`src/rtl/mem_arb_pkg.sv`:
```
// Shared types and constants for the I/D memory-port arbiter.
package mem_arb_pkg;

    typedef enum logic [1:0] {
        ARB_IDLE  = 2'd0,
        ARB_GNT_I = 2'd1,
        ARB_GNT_D = 2'd2
    } arb_state_t;

    typedef enum logic {
        REQ_I = 1'b0,
        REQ_D = 1'b1
    } req_id_t;

    localparam logic [31:0] ARB_ERR_DATA = 32'hDEAD_BEEF;

endpackage

```
`src/rtl/mem_arb_pick.sv`:
```
// Winner select for simultaneous I/D requests. Define MEM_ARB_ROUND_ROBIN_EN for
// alternation; otherwise D has fixed priority.
module mem_arb_pick
    import mem_arb_pkg::*;
(
    input  logic    i_req_i,
    input  logic    i_req_d,
    input  req_id_t i_last_grant,
    output logic    o_grant_valid,
    output req_id_t o_grant_id
);

`ifndef MEM_ARB_ROUND_ROBIN_EN
    logic w_unused_last;
    assign w_unused_last = i_last_grant;
`endif

    // Choose which requester the FSM grants out of IDLE
    always_comb begin
        o_grant_valid = i_req_i | i_req_d;
        o_grant_id    = REQ_D;
        if (i_req_i && i_req_d) begin
`ifdef MEM_ARB_ROUND_ROBIN_EN
            o_grant_id = (i_last_grant == REQ_I) ? REQ_D : REQ_I;
`else
            o_grant_id = REQ_D;
`endif
        end else if (i_req_i) begin
            o_grant_id = REQ_I;
        end else begin
            o_grant_id = REQ_D;
        end
    end

endmodule

```
`src/rtl/mem_bus_arbiter.sv`:
```
// Shares one Avalon-MM memory port between instruction and data masters.
// Build option: MEM_ARB_ROUND_ROBIN_EN (see mem_arb_pick).
module mem_bus_arbiter
    import mem_arb_pkg::*;
#(
    parameter int TIMEOUT_CYCLES = 256
) (
    input  logic        clk,
    input  logic        reset,
    input  logic [31:0] i_address,
    input  logic        i_read,
    output logic [31:0] i_readdata,
    output logic        i_waitrequest,
    input  logic [31:0] d_address,
    input  logic        d_read,
    input  logic        d_write,
    input  logic [31:0] d_writedata,
    input  logic [3:0]  d_byteenable,
    output logic [31:0] d_readdata,
    output logic        d_waitrequest,
    output logic [31:0] mem_address,
    output logic        mem_read,
    output logic        mem_write,
    output logic [31:0] mem_writedata,
    output logic [3:0]  mem_byteenable,
    input  logic [31:0] mem_readdata,
    input  logic        mem_waitrequest,
    output logic        bus_error
);

    localparam int CW = (TIMEOUT_CYCLES > 2) ? $clog2(TIMEOUT_CYCLES) : 1;
    localparam logic [CW-1:0] CNT_LAST = CW'(TIMEOUT_CYCLES - 1);

    arb_state_t    r_state;
    req_id_t       r_last_grant;
    logic [CW-1:0] r_cnt;
    logic          r_bus_error;

    logic    w_grant_valid;
    req_id_t w_grant_id;
    logic    w_granted;
    logic    w_mem_req;
    logic    w_done;
    logic    w_abandon;
    logic    w_timeout;

    mem_arb_pick u_pick (
        .i_req_i       (i_read),
        .i_req_d       (d_read | d_write),
        .i_last_grant  (r_last_grant),
        .o_grant_valid (w_grant_valid),
        .o_grant_id    (w_grant_id)
    );

    // Forward the granted master onto the memory port; a write wins over a read
    always_comb begin
        mem_address    = 32'h0;
        mem_read       = 1'b0;
        mem_write      = 1'b0;
        mem_writedata  = 32'h0;
        mem_byteenable = 4'h0;
        case (r_state)
            ARB_GNT_I: begin
                mem_address    = i_address;
                mem_read       = i_read;
                mem_byteenable = 4'hF;
            end
            ARB_GNT_D: begin
                mem_address    = d_address;
                mem_read       = d_read & ~d_write;
                mem_write      = d_write;
                mem_writedata  = d_writedata;
                mem_byteenable = d_byteenable;
            end
            default: begin
                mem_address = 32'h0;
            end
        endcase
    end

    assign w_granted = (r_state == ARB_GNT_I) || (r_state == ARB_GNT_D);
    assign w_mem_req = mem_read | mem_write;
    assign w_done    = w_granted & w_mem_req & ~mem_waitrequest;
    assign w_abandon = w_granted & ~w_mem_req;
    assign w_timeout = w_granted & w_mem_req & mem_waitrequest & (r_cnt == CNT_LAST);
    assign bus_error = r_bus_error;

    // Return path; a timeout releases the master with the error pattern
    always_comb begin
        i_waitrequest = 1'b1;
        d_waitrequest = 1'b1;
        i_readdata    = 32'h0;
        d_readdata    = 32'h0;
        case (r_state)
            ARB_GNT_I: begin
                i_waitrequest = mem_waitrequest & ~w_timeout;
                i_readdata    = w_timeout ? ARB_ERR_DATA : mem_readdata;
            end
            ARB_GNT_D: begin
                d_waitrequest = mem_waitrequest & ~w_timeout;
                d_readdata    = w_timeout ? ARB_ERR_DATA : mem_readdata;
            end
            default: begin
                i_waitrequest = 1'b1;
            end
        endcase
    end

    // Grant FSM with stall counter; every exit from a grant passes through IDLE
    always_ff @(posedge clk) begin
        if (reset) begin
            r_state      <= ARB_IDLE;
            r_last_grant <= REQ_I;
            r_cnt        <= {CW{1'b0}};
            r_bus_error  <= 1'b0;
        end else begin
            case (r_state)
                ARB_IDLE: begin
                    r_cnt <= {CW{1'b0}};
                    if (w_grant_valid) begin
                        r_state <= (w_grant_id == REQ_D) ? ARB_GNT_D : ARB_GNT_I;
                    end else begin
                        r_state <= ARB_IDLE;
                    end
                end
                ARB_GNT_I, ARB_GNT_D: begin
                    if (w_done) begin
                        r_state      <= ARB_IDLE;
                        r_cnt        <= {CW{1'b0}};
                        r_last_grant <= (r_state == ARB_GNT_D) ? REQ_D : REQ_I;
                    end else if (w_abandon) begin
                        r_state <= ARB_IDLE;
                        r_cnt   <= {CW{1'b0}};
                    end else if (w_timeout) begin
                        r_state     <= ARB_IDLE;
                        r_cnt       <= {CW{1'b0}};
                        r_bus_error <= 1'b1;
                    end else begin
                        r_cnt <= r_cnt + CW'(1);
                    end
                end
                default: begin
                    r_state <= ARB_IDLE;
                    r_cnt   <= {CW{1'b0}};
                end
            endcase
        end
    end

endmodule

```
`config.mk`:
```
export PLATFORM = ihp-sg13g2
export DESIGN_NAME = mem_bus_arbiter
export DESIGN_NICKNAME = d
export VERILOG_FILES = /design/src/rtl/mem_arb_pkg.sv /design/src/rtl/mem_arb_pick.sv /design/src/rtl/mem_bus_arbiter.sv
export SDC_FILE = /design/constraint.sdc
export NUM_CORES = 1
export LEC_CHECK = 0
export ABC_CLOCK_PERIOD_IN_PS = 1300
export BUFFER_PORTS_ARGS = -buffer_cell sg13g2_buf_2
export CAP_MARGIN = 20
export CORE_AREA = 20 20 115 118
export CTS_BUF_LIST = sg13g2_buf_8
export DETAILED_ROUTE_END_ITERATION = 16
export DIE_AREA = 0 0 135 138
export PLACE_DENSITY = 0.83
export RECOVER_POWER = 100
export SLEW_MARGIN = 20
export SYNTH_ARGS = -nofsm -noshare
export SYNTH_HDL_FRONTEND = slang
export SYNTH_HIERARCHICAL = 1
export SYNTH_SLANG_ARGS = --single-unit
```
`constraint.sdc`:
```
create_clock -name clk -period 1.3 [get_ports clk]
set_clock_uncertainty 0.05 [all_clocks]
set_input_delay 0.065 -clock clk [delete_from_list [all_inputs] [get_ports clk]]
set_output_delay 0.065 -clock clk [all_outputs]
set_load 0.02 [all_outputs]
```
==> results.sh, run 1 <==
export IMPL_drtAntennaViolNets=0
export IMPL_dieArea_um2=18600
export IMPL_cts_made_buffers=3
export IMPL_slew_violations=0
export IMPL_start_util=0.325
export IMPL_syn_avg_cell_area_um2=10.4
export IMPL_drv_cap=0
export IMPL_cpMostUsedCell="buf_8"
export IMPL_p_sw_frac=0.368
export IMPL_ctsRootBufferMaster="buf_8"
export IMPL_gp_congestion=0.609
export IMPL_cp_start_kind="flip-flop"
export IMPL_crit_required_ns=1.19
export IMPL_vias_per_cell=6.05
export IMPL_finalCoreUtilization=0.759
export IMPL_nNetsFinal=735
export IMPL_power_density_nw_per_um2=255
export IMPL_max_freq_mhz=679
export IMPL_drt_total_wl_um=21300
export IMPL_power_frac_clock=0.156
export IMPL_post_route_period_util=1.13
export IMPL_leakage_nw=224
export IMPL_cp_arrival_ns=1.36
export IMPL_p_sw_uw=636
export IMPL_yosys_warnings=4
export IMPL_setup_tns_ns=-8.29
export IMPL_grt_pass1_vias=3004
export IMPL_drv_fanout=0
export IMPL_grt_max_degree=9
export IMPL_setup_viol=74
export IMPL_cp_slowest_cell="dfrbpq_2"
export IMPL_p_comb_frac=0.571
export IMPL_syn_inst=279
export IMPL_violations="negative setup slack"
export IMPL_criticalPathCategory="flip-flop to primary output"
export IMPL_endpoint_kind="primary output"
export IMPL_regArea_um2=553
export IMPL_drt_iter0_markers=482
export IMPL_critPathMaxFanout=8
export IMPL_fillers=363
export IMPL_seq_power_share=0.273
export IMPL_htreeDepth=1
export IMPL_drc_errors=0
export IMPL_finalCriticalPeriod_ns=1.47
export IMPL_io_buffers=274
export IMPL_clockBufferDepth=2
export IMPL_core_area_um2=8940
export IMPL_status="complete, but fails checks"
export IMPL_clkSinkCount=11
export IMPL_multiInputGateArea_um2=1970
export IMPL_grt_pass1_wl_um=26500
export IMPL_chipHeight_um=138
export IMPL_dieWidth_um=135
export IMPL_firstDrtPassIters=5
export IMPL_grt_ovfl_total=0
export IMPL_area_growth_pct=134
export IMPL_path_clk_slew_ns=0.03
export IMPL_grt_usage=0.134
export IMPL_p_int_mw=1.09
export IMPL_worstMarginPinSlew_ns=0.284
export IMPL_antenna_found_initial=0
export IMPL_total_power_mw=1.73
export IMPL_hold_viol_final=0
export IMPL_tritoncts="built"
export IMPL_routedWlPerCell_um=35.8
export IMPL_min_path_type="primary input to flip-flop"
export IMPL_rsz0062_at_grt="true"
export IMPL_rows=25
export IMPL_drive_gt1_frac=0.569
export IMPL_syn_cell_area_um2=2900
export IMPL_slew_headroom=0.887
export IMPL_cp_cell_sequence="and4_1, and3_1, nand4_1, buf_4, buf_8, buf_8, and3_1, buf_8"
export IMPL_diodes=0
export IMPL_max_vdd_ir_drop_uv=4090
export IMPL_dpl_hpwl_um=15200
export IMPL_critPathMaxStageDelay_ns=0.19
export IMPL_clk_latency_ns=0.13
export IMPL_num_vias=3604
export IMPL_num_io_pins=275
export IMPL_taps=0
export IMPL_fin_ws_ns=-0.174
==> layout make-up <==
class	instances	share of cell area
clock inverters	1	0.000803
flip-flops and latches	11	0.0816
clock buffers	3	0.0104
repair buffers	329	0.557
inverters	60	0.0482
multi-input cells	181	0.290
tie cells	11	0.0118
==> state kept, by name (all words and copies together) (netlist names) <==
| name | count |
|---|---|
| bus_error | 1 |
| r_state | 2 |
| r_cnt | 8 |
==> worst max-delay path: cells and delay by family (launching register included) <==
family                 cells  cell delay, ns
DFF                        1            0.19
and+or+nand+nor            4            0.59
buffers and inverters      4            0.44
==> layout by cell type (no fill, tap or decap), drive strengths merged <==
cell type and instances:
xor2 4, nor2b 3, and2 34, or2 1, inv 61, o21ai 5, a22oi 33, nand2b 5
and4 1, dfrbpq 11, nand3 2, nand3b 1, nand2 7, a21o 4, tiehi 11, nand4 2
nor4 1, xnor2 3, buf 332, and3 17, nor2 9, a21oi 49
==> per-layer routing <==
metal   track usage  wire length [um]  share of wire
Metal3        0.164              7770           0.36
Metal4       0.0195              2600           0.12
Metal5            0                40         0.0019
Metal2        0.378             10900           0.51
==> worst paths after layout <==
| check | start | end | slack (ns) | cells past startpoint |
|---|---|---|---|---|
| max | r_cnt[2] | i_readdata[24] | -0.17 | 8 |
| min | reset | bus_error | 0.03 | 2 |
| max reg2reg | r_state[0] | r_cnt[2] | 0.15 | 5 |
| min reg2reg | bus_error | bus_error | 0.26 | 2 |
==> stage by stage <==
step                instances  cell area (um^2)  hold WS (ns)  setup slack (ns)
floorplan                 289              2980        0.0677             0.104
global placement          582              5600         0.162            0.0301
detailed placement        582              5600         0.161           -0.0310
CTS                       593              6480        0.0258           -0.0175
global route              596              6780        0.0300            -0.196
finish                    596              6780        0.0284            -0.174
==> power by group through the flow <==
stage                     Clock [mW]  Sequential [mW]  Combinational, mW
after floorplan                    0            0.474              0.382
after global placement             0            0.474              0.789
after detailed placement           0            0.474              0.806
after CTS                      0.264            0.471              0.899
after global routing           0.285            0.473               1.03
final                          0.271            0.472              0.987
==> repair_timing <==
item | in CTS | in global routing
gates resized for setup | 80 | 34
hold buffers | 0 | 0
setup buffers | 7 | 4
pin swaps | 30 | 14
endpoints found under the setup margin | 80 | 106
Note: power is estimated with default switching activity, not from simulation.
==> run 2, diff against run 1 <==
ABC_CLOCK_PERIOD_IN_PS = 1800   (was 1300)
CORE_AREA = 20 20 113 116   (was 20 20 115 118)
DIE_AREA = 0 0 133 136   (was 0 0 135 138)
PLACE_DENSITY = 0.86   (was 0.83)
clock period = 1.8 ns   (was 1.3 ns; I/O delays follow)
==> results.sh, run 2 (synthesized netlist as in run 1, its figures left out) <==
export IMPL_grt_pass1_wl_um=22400
export IMPL_drtAntennaViolNets=0
export IMPL_routedWlPerCell_um=28.6
export IMPL_min_path_type="primary input to flip-flop"
export IMPL_cts_made_buffers=3
export IMPL_antenna_found_initial=0
export IMPL_multiInputGateArea_um2=1810
export IMPL_grt_ovfl_total=0
export IMPL_grt_max_degree=9
export IMPL_gp_congestion=0.695
export IMPL_taps=0
export IMPL_slew_headroom=0.901
export IMPL_clockBufferDepth=2
export IMPL_chipHeight_um=136
export IMPL_num_vias=2997
export IMPL_tritoncts="built"
export IMPL_area_growth_pct=84.7
export IMPL_final_common_cell="buf_1"
export IMPL_cp_start_kind="flip-flop"
export IMPL_drv_cap=0
export IMPL_path_clk_slew_ns=0.03
export IMPL_setup_viol=0
export IMPL_fillers=569
export IMPL_drt_iter0_markers=193
export IMPL_leakage_nw=205
export IMPL_layout_common_cells="buf_1 (164), buf_2 (148), inv_1 (61)"
export IMPL_grt_usage=0.116
export IMPL_htreeDepth=1
export IMPL_slew_violations=0
export IMPL_top_register="r_cnt"
export IMPL_dpl_hpwl_um=15400
export IMPL_worstMarginPinSlew_ns=0.249
export IMPL_max_vdd_ir_drop_uv=3900
export IMPL_start_util=0.345
export IMPL_rows=24
export IMPL_place_area_um2=5510
export IMPL_cp_arrival_ns=1.54
export IMPL_rsz0062_at_grt="false"
export IMPL_drc_errors=0
export IMPL_grt_pass1_vias=2709
export IMPL_hold_viol_final=0
export IMPL_regArea_um2=539
export IMPL_endpoint_kind="primary output"
export IMPL_drt_total_wl_um=16600
export IMPL_max_freq_mhz=595
export IMPL_final_cells=579
export IMPL_dieWidth_um=133
export IMPL_setup_tns_ns=0
export IMPL_finalCriticalPeriod_ns=1.68
export IMPL_drv_fanout=0
export IMPL_criticalPathCategory="flip-flop to primary output"
export IMPL_core_area_um2=8400
export IMPL_diodes=0
export IMPL_critPathMaxFanout=7
export IMPL_num_io_pins=275
export IMPL_clkSinkCount=11
export IMPL_power_density_nw_per_um2=198
export IMPL_dieArea_um2=18100
export IMPL_crit_required_ns=1.66
export IMPL_vias_per_cell=5.18
export IMPL_largest_reg_flops=8
export IMPL_post_cts_setup_buffers=0
export IMPL_clk_latency_ns=0.12
export IMPL_drive_gt1_frac=0.263
export IMPL_firstDrtPassIters=5
export IMPL_nNetsFinal=718
export IMPL_post_route_period_util=0.933
export IMPL_status="complete, no violations"
export IMPL_finalInstanceArea_um2=5360
export IMPL_io_buffers=274
export IMPL_ctsRootBufferMaster="buf_8"
export IMPL_dp_cells=575
-- run 2: cell types whose count changed in the layout (fill, tap and decap cells not counted), sizes merged --
cell	change
buf	-17
-- run 2: final timing paths --
path                    from              to  slack, ns  depth (start not counted)
hold / removal         reset       bus_error       0.07                          2
setup / recovery    r_cnt[0]  i_readdata[20]       0.12                          8
hold reg to reg    bus_error       bus_error       0.25                          2
setup reg to reg  r_state[0]      r_state[0]       0.57                          4
-- run 2: where the power goes --
part,internal (mW),switching [mW],total [mW]
combinational,0.212,0.325,0.537
sequential,0.337,0.00420,0.341
clock,0.124,0.0580,0.182
-- run 2: final cells by class --
cell class / instances / share of cell area
timing repair buffer: 312 / 0.472
multi-input combinational: 181 / 0.337
sequential: 11 / 0.101
inverter: 60 / 0.0609
tie: 11 / 0.0149
clock buffer: 3 / 0.0132
clock inverter: 1 / 0.00102
-- run 2: through the flow --
stage | total power, mW | hold slack, ns | utilization | worst slack (ns)
2_1_floorplan | 0.618 | 0.0927 | - | 0.579
3_3_place_gp | 0.905 | 0.198 | 0.656 | 0.378
3_5_place_dp | 0.918 | 0.192 | 0.656 | 0.273
4_1_cts | 1.10 | 0.0650 | 0.665 | 0.129
5_1_grt | 1.11 | 0.0705 | 0.638 | 0.0270
6_report | 1.06 | 0.0654 | 0.638 | 0.120
-- run 2: timing repair --
action / CTS / global route
setup endpoints to repair: 0 / 3
resized for setup: 0 / 1
hold buffers: 0 / 0
-- run 2: metal layers --
metal	share of wire	up-vias	routed length, um	GRT usage
Metal4	0.043	0	707	0.00432
Metal5	0	-	0	0
Metal3	0.40	121	6660	0.160
Metal2	0.56	1370	9200	0.322
Metal1	-	1506	-	-
-- run 2: worst max-delay path, cell delays in order, from the launching register on --
cell	delay (ns)
dfrbpq_1	0.23
and4_1	0.23
and3_1	0.17
nand4_1	0.14
buf_1	0.15
buf_1	0.13
buf_1	0.14
and3_1	0.12
buf_2	0.10
==> run 3, diff against run 2 <==
CORE_AREA = 20 20 117 111   (was 20 20 113 116)
DIE_AREA = 0 0 137 131   (was 0 0 133 136)
PLACE_DENSITY = 0.87   (was 0.86)
==> results.sh, run 3 (synthesized netlist as in run 1, its figures left out) <==
export IMPL_slew_headroom=0.892
export IMPL_grt_pass1_vias=2670
export IMPL_hold_depth=2
export IMPL_rsz0062_at_grt="false"
export IMPL_critPathMaxStageDelay_ns=0.22
export IMPL_layout_common_cells="buf_1 (175), buf_2 (137), inv_1 (61)"
export IMPL_cp_arrival_ns=1.53
export IMPL_max_freq_mhz=600
export IMPL_area_growth_pct=83.8
export IMPL_drt_total_wl_um=16300
export IMPL_slew_violations=0
export IMPL_largest_reg_flops=8
export IMPL_cts_resized=0
export IMPL_criticalPathCategory="flip-flop to primary output"
export IMPL_drv_fanout=0
export IMPL_finalCriticalPeriod_ns=1.67
export IMPL_critPathMaxFanout=8
export IMPL_endpoint_kind="primary output"
export IMPL_dieWidth_um=137
export IMPL_core_area_um2=8390
export IMPL_clockBufferDepth=2
export IMPL_routedWlPerCell_um=28.2
export IMPL_gp_congestion=0.741
export IMPL_setup_tns_ns=0
export IMPL_crit_required_ns=1.66
export IMPL_drc_errors=0
export IMPL_chipHeight_um=131
export IMPL_drv_cap=0
export IMPL_top_register="r_cnt"
export IMPL_grt_max_degree=9
export IMPL_cp_num_buf_inv=3
export IMPL_start_util=0.346
export IMPL_post_route_period_util=0.926
export IMPL_ctsRootBufferMaster="buf_8"
export IMPL_vias_per_cell=5.01
export IMPL_max_vdd_ir_drop_uv=2760
export IMPL_htreeDepth=1
export IMPL_taps=0
export IMPL_crit_cells=7
export IMPL_r2r_slack_ns=0.57
export IMPL_path_delay_family="simple AND/OR/NAND/NOR gates"
export IMPL_firstDrtPassIters=4
export IMPL_clkSinkCount=11
export IMPL_grt_pass1_wl_um=22900
export IMPL_r2r_cells=5
export IMPL_diodes=0
export IMPL_io_buffers=274
export IMPL_cp_slowest_cell="dfrbpq_1"
export IMPL_final_common_cell="buf_1"
export IMPL_worstMarginPinSlew_ns=0.270
export IMPL_cts_made_buffers=3
export IMPL_clk_latency_ns=0.12
export IMPL_drt_iter0_markers=238
export IMPL_drive_gt1_frac=0.242
export IMPL_num_vias=2903
export IMPL_nNetsFinal=718
export IMPL_min_path_type="primary input to flip-flop"
export IMPL_grt_ovfl_total=0
export IMPL_dieArea_um2=17900
export IMPL_r2r_start="r_cnt[0]"
export IMPL_cp_start_kind="flip-flop"
export IMPL_worstHoldStart="reset"
export IMPL_rows=23
export IMPL_path_clk_slew_ns=0.03
export IMPL_drtAntennaViolNets=0
export IMPL_finalCoreUtilization=0.636
export IMPL_antenna_found_initial=0
export IMPL_cpMostUsedCell="buf_1"
export IMPL_r2r_end="bus_error"
export IMPL_tritoncts="built"
export IMPL_setup_viol=0
export IMPL_grt_usage=0.119
export IMPL_leakage_nw=209
export IMPL_power_density_nw_per_um2=198
export IMPL_hold_viol_final=0
export IMPL_cp_cell_sequence="and4_1, and3_1, nand4_1, buf_1, buf_1, a21oi_1, buf_1"
export IMPL_status="complete, no violations"
export IMPL_num_io_pins=275
export IMPL_dpl_hpwl_um=15200
export IMPL_whs_endpoint="bus_error"
-- run 3: final cells by class --
type	count	area, um^2
Tie cell	11	79.8
Clock inverter	1	5.44
Timing Repair Buffer	312	2510
Multi-Input combinational cell	181	1800
Clock buffer	3	70.8
Sequential cell	11	539
Fill cell	559	3050
Inverter	60	327
-- run 3: how the worst max path moves through the flow --
stage	start	endpoint	slack, ns
after detailed placement	r_cnt[0]	i_readdata[2]	0.22
final	r_cnt[0]	i_readdata[2]	0.13
after CTS	r_cnt[0]	i_readdata[2]	0.08
after global placement	r_cnt[0]	d_readdata[31]	0.33
after global routing	r_cnt[1]	i_readdata[2]	0.02
after floorplan	r_cnt[1]	d_readdata[10]	0.58
-- run 3: report_power, final --
part | internal [mW] | total (mW) | switching, mW
clock network | 0.124 | 0.182 | 0.0578
logic | 0.210 | 0.534 | 0.324
registers | 0.337 | 0.340 | 0.00378
total | 0.671 | 1.06 | 0.386
-- run 3: routing by layer --
metal | up-vias | wire (um) | global-route usage
Metal4 | 0 | 471 | 0.00130
Metal3 | 70 | 6970 | 0.181
Metal5 | - | 0 | 0
Metal1 | 1506 | - | -
Metal2 | 1327 | 8860 | 0.310
-- run 3: worst register-to-register path: stages (launching register included) --
cell,delay [ns]
dfrbpq_1,0.22
and4_1,0.22
and3_1,0.16
nand4_1,0.18
buf_1,0.18
a21oi_1,0.10
-- run 3: stage by stage --
step	instance area [um^2]	hold WS, ns	instances	power (mW)	worst slack (ns)
3_5_place_dp	5500	0.187	574	0.917	0.222
5_1_grt	5340	0.0625	579	1.11	0.0242
2_1_floorplan	2980	0.0927	289	0.618	0.579
3_3_place_gp	5500	0.192	574	0.907	0.326
6_report	5340	0.0580	579	1.06	0.133
4_1_cts	5580	0.0537	578	1.10	0.0769
-- run 3: repair_timing --
action / in CTS / in global routing
setup endpoints to repair: 0 / 2
setup buffers: 0 / 1
hold buffers: 0 / 0
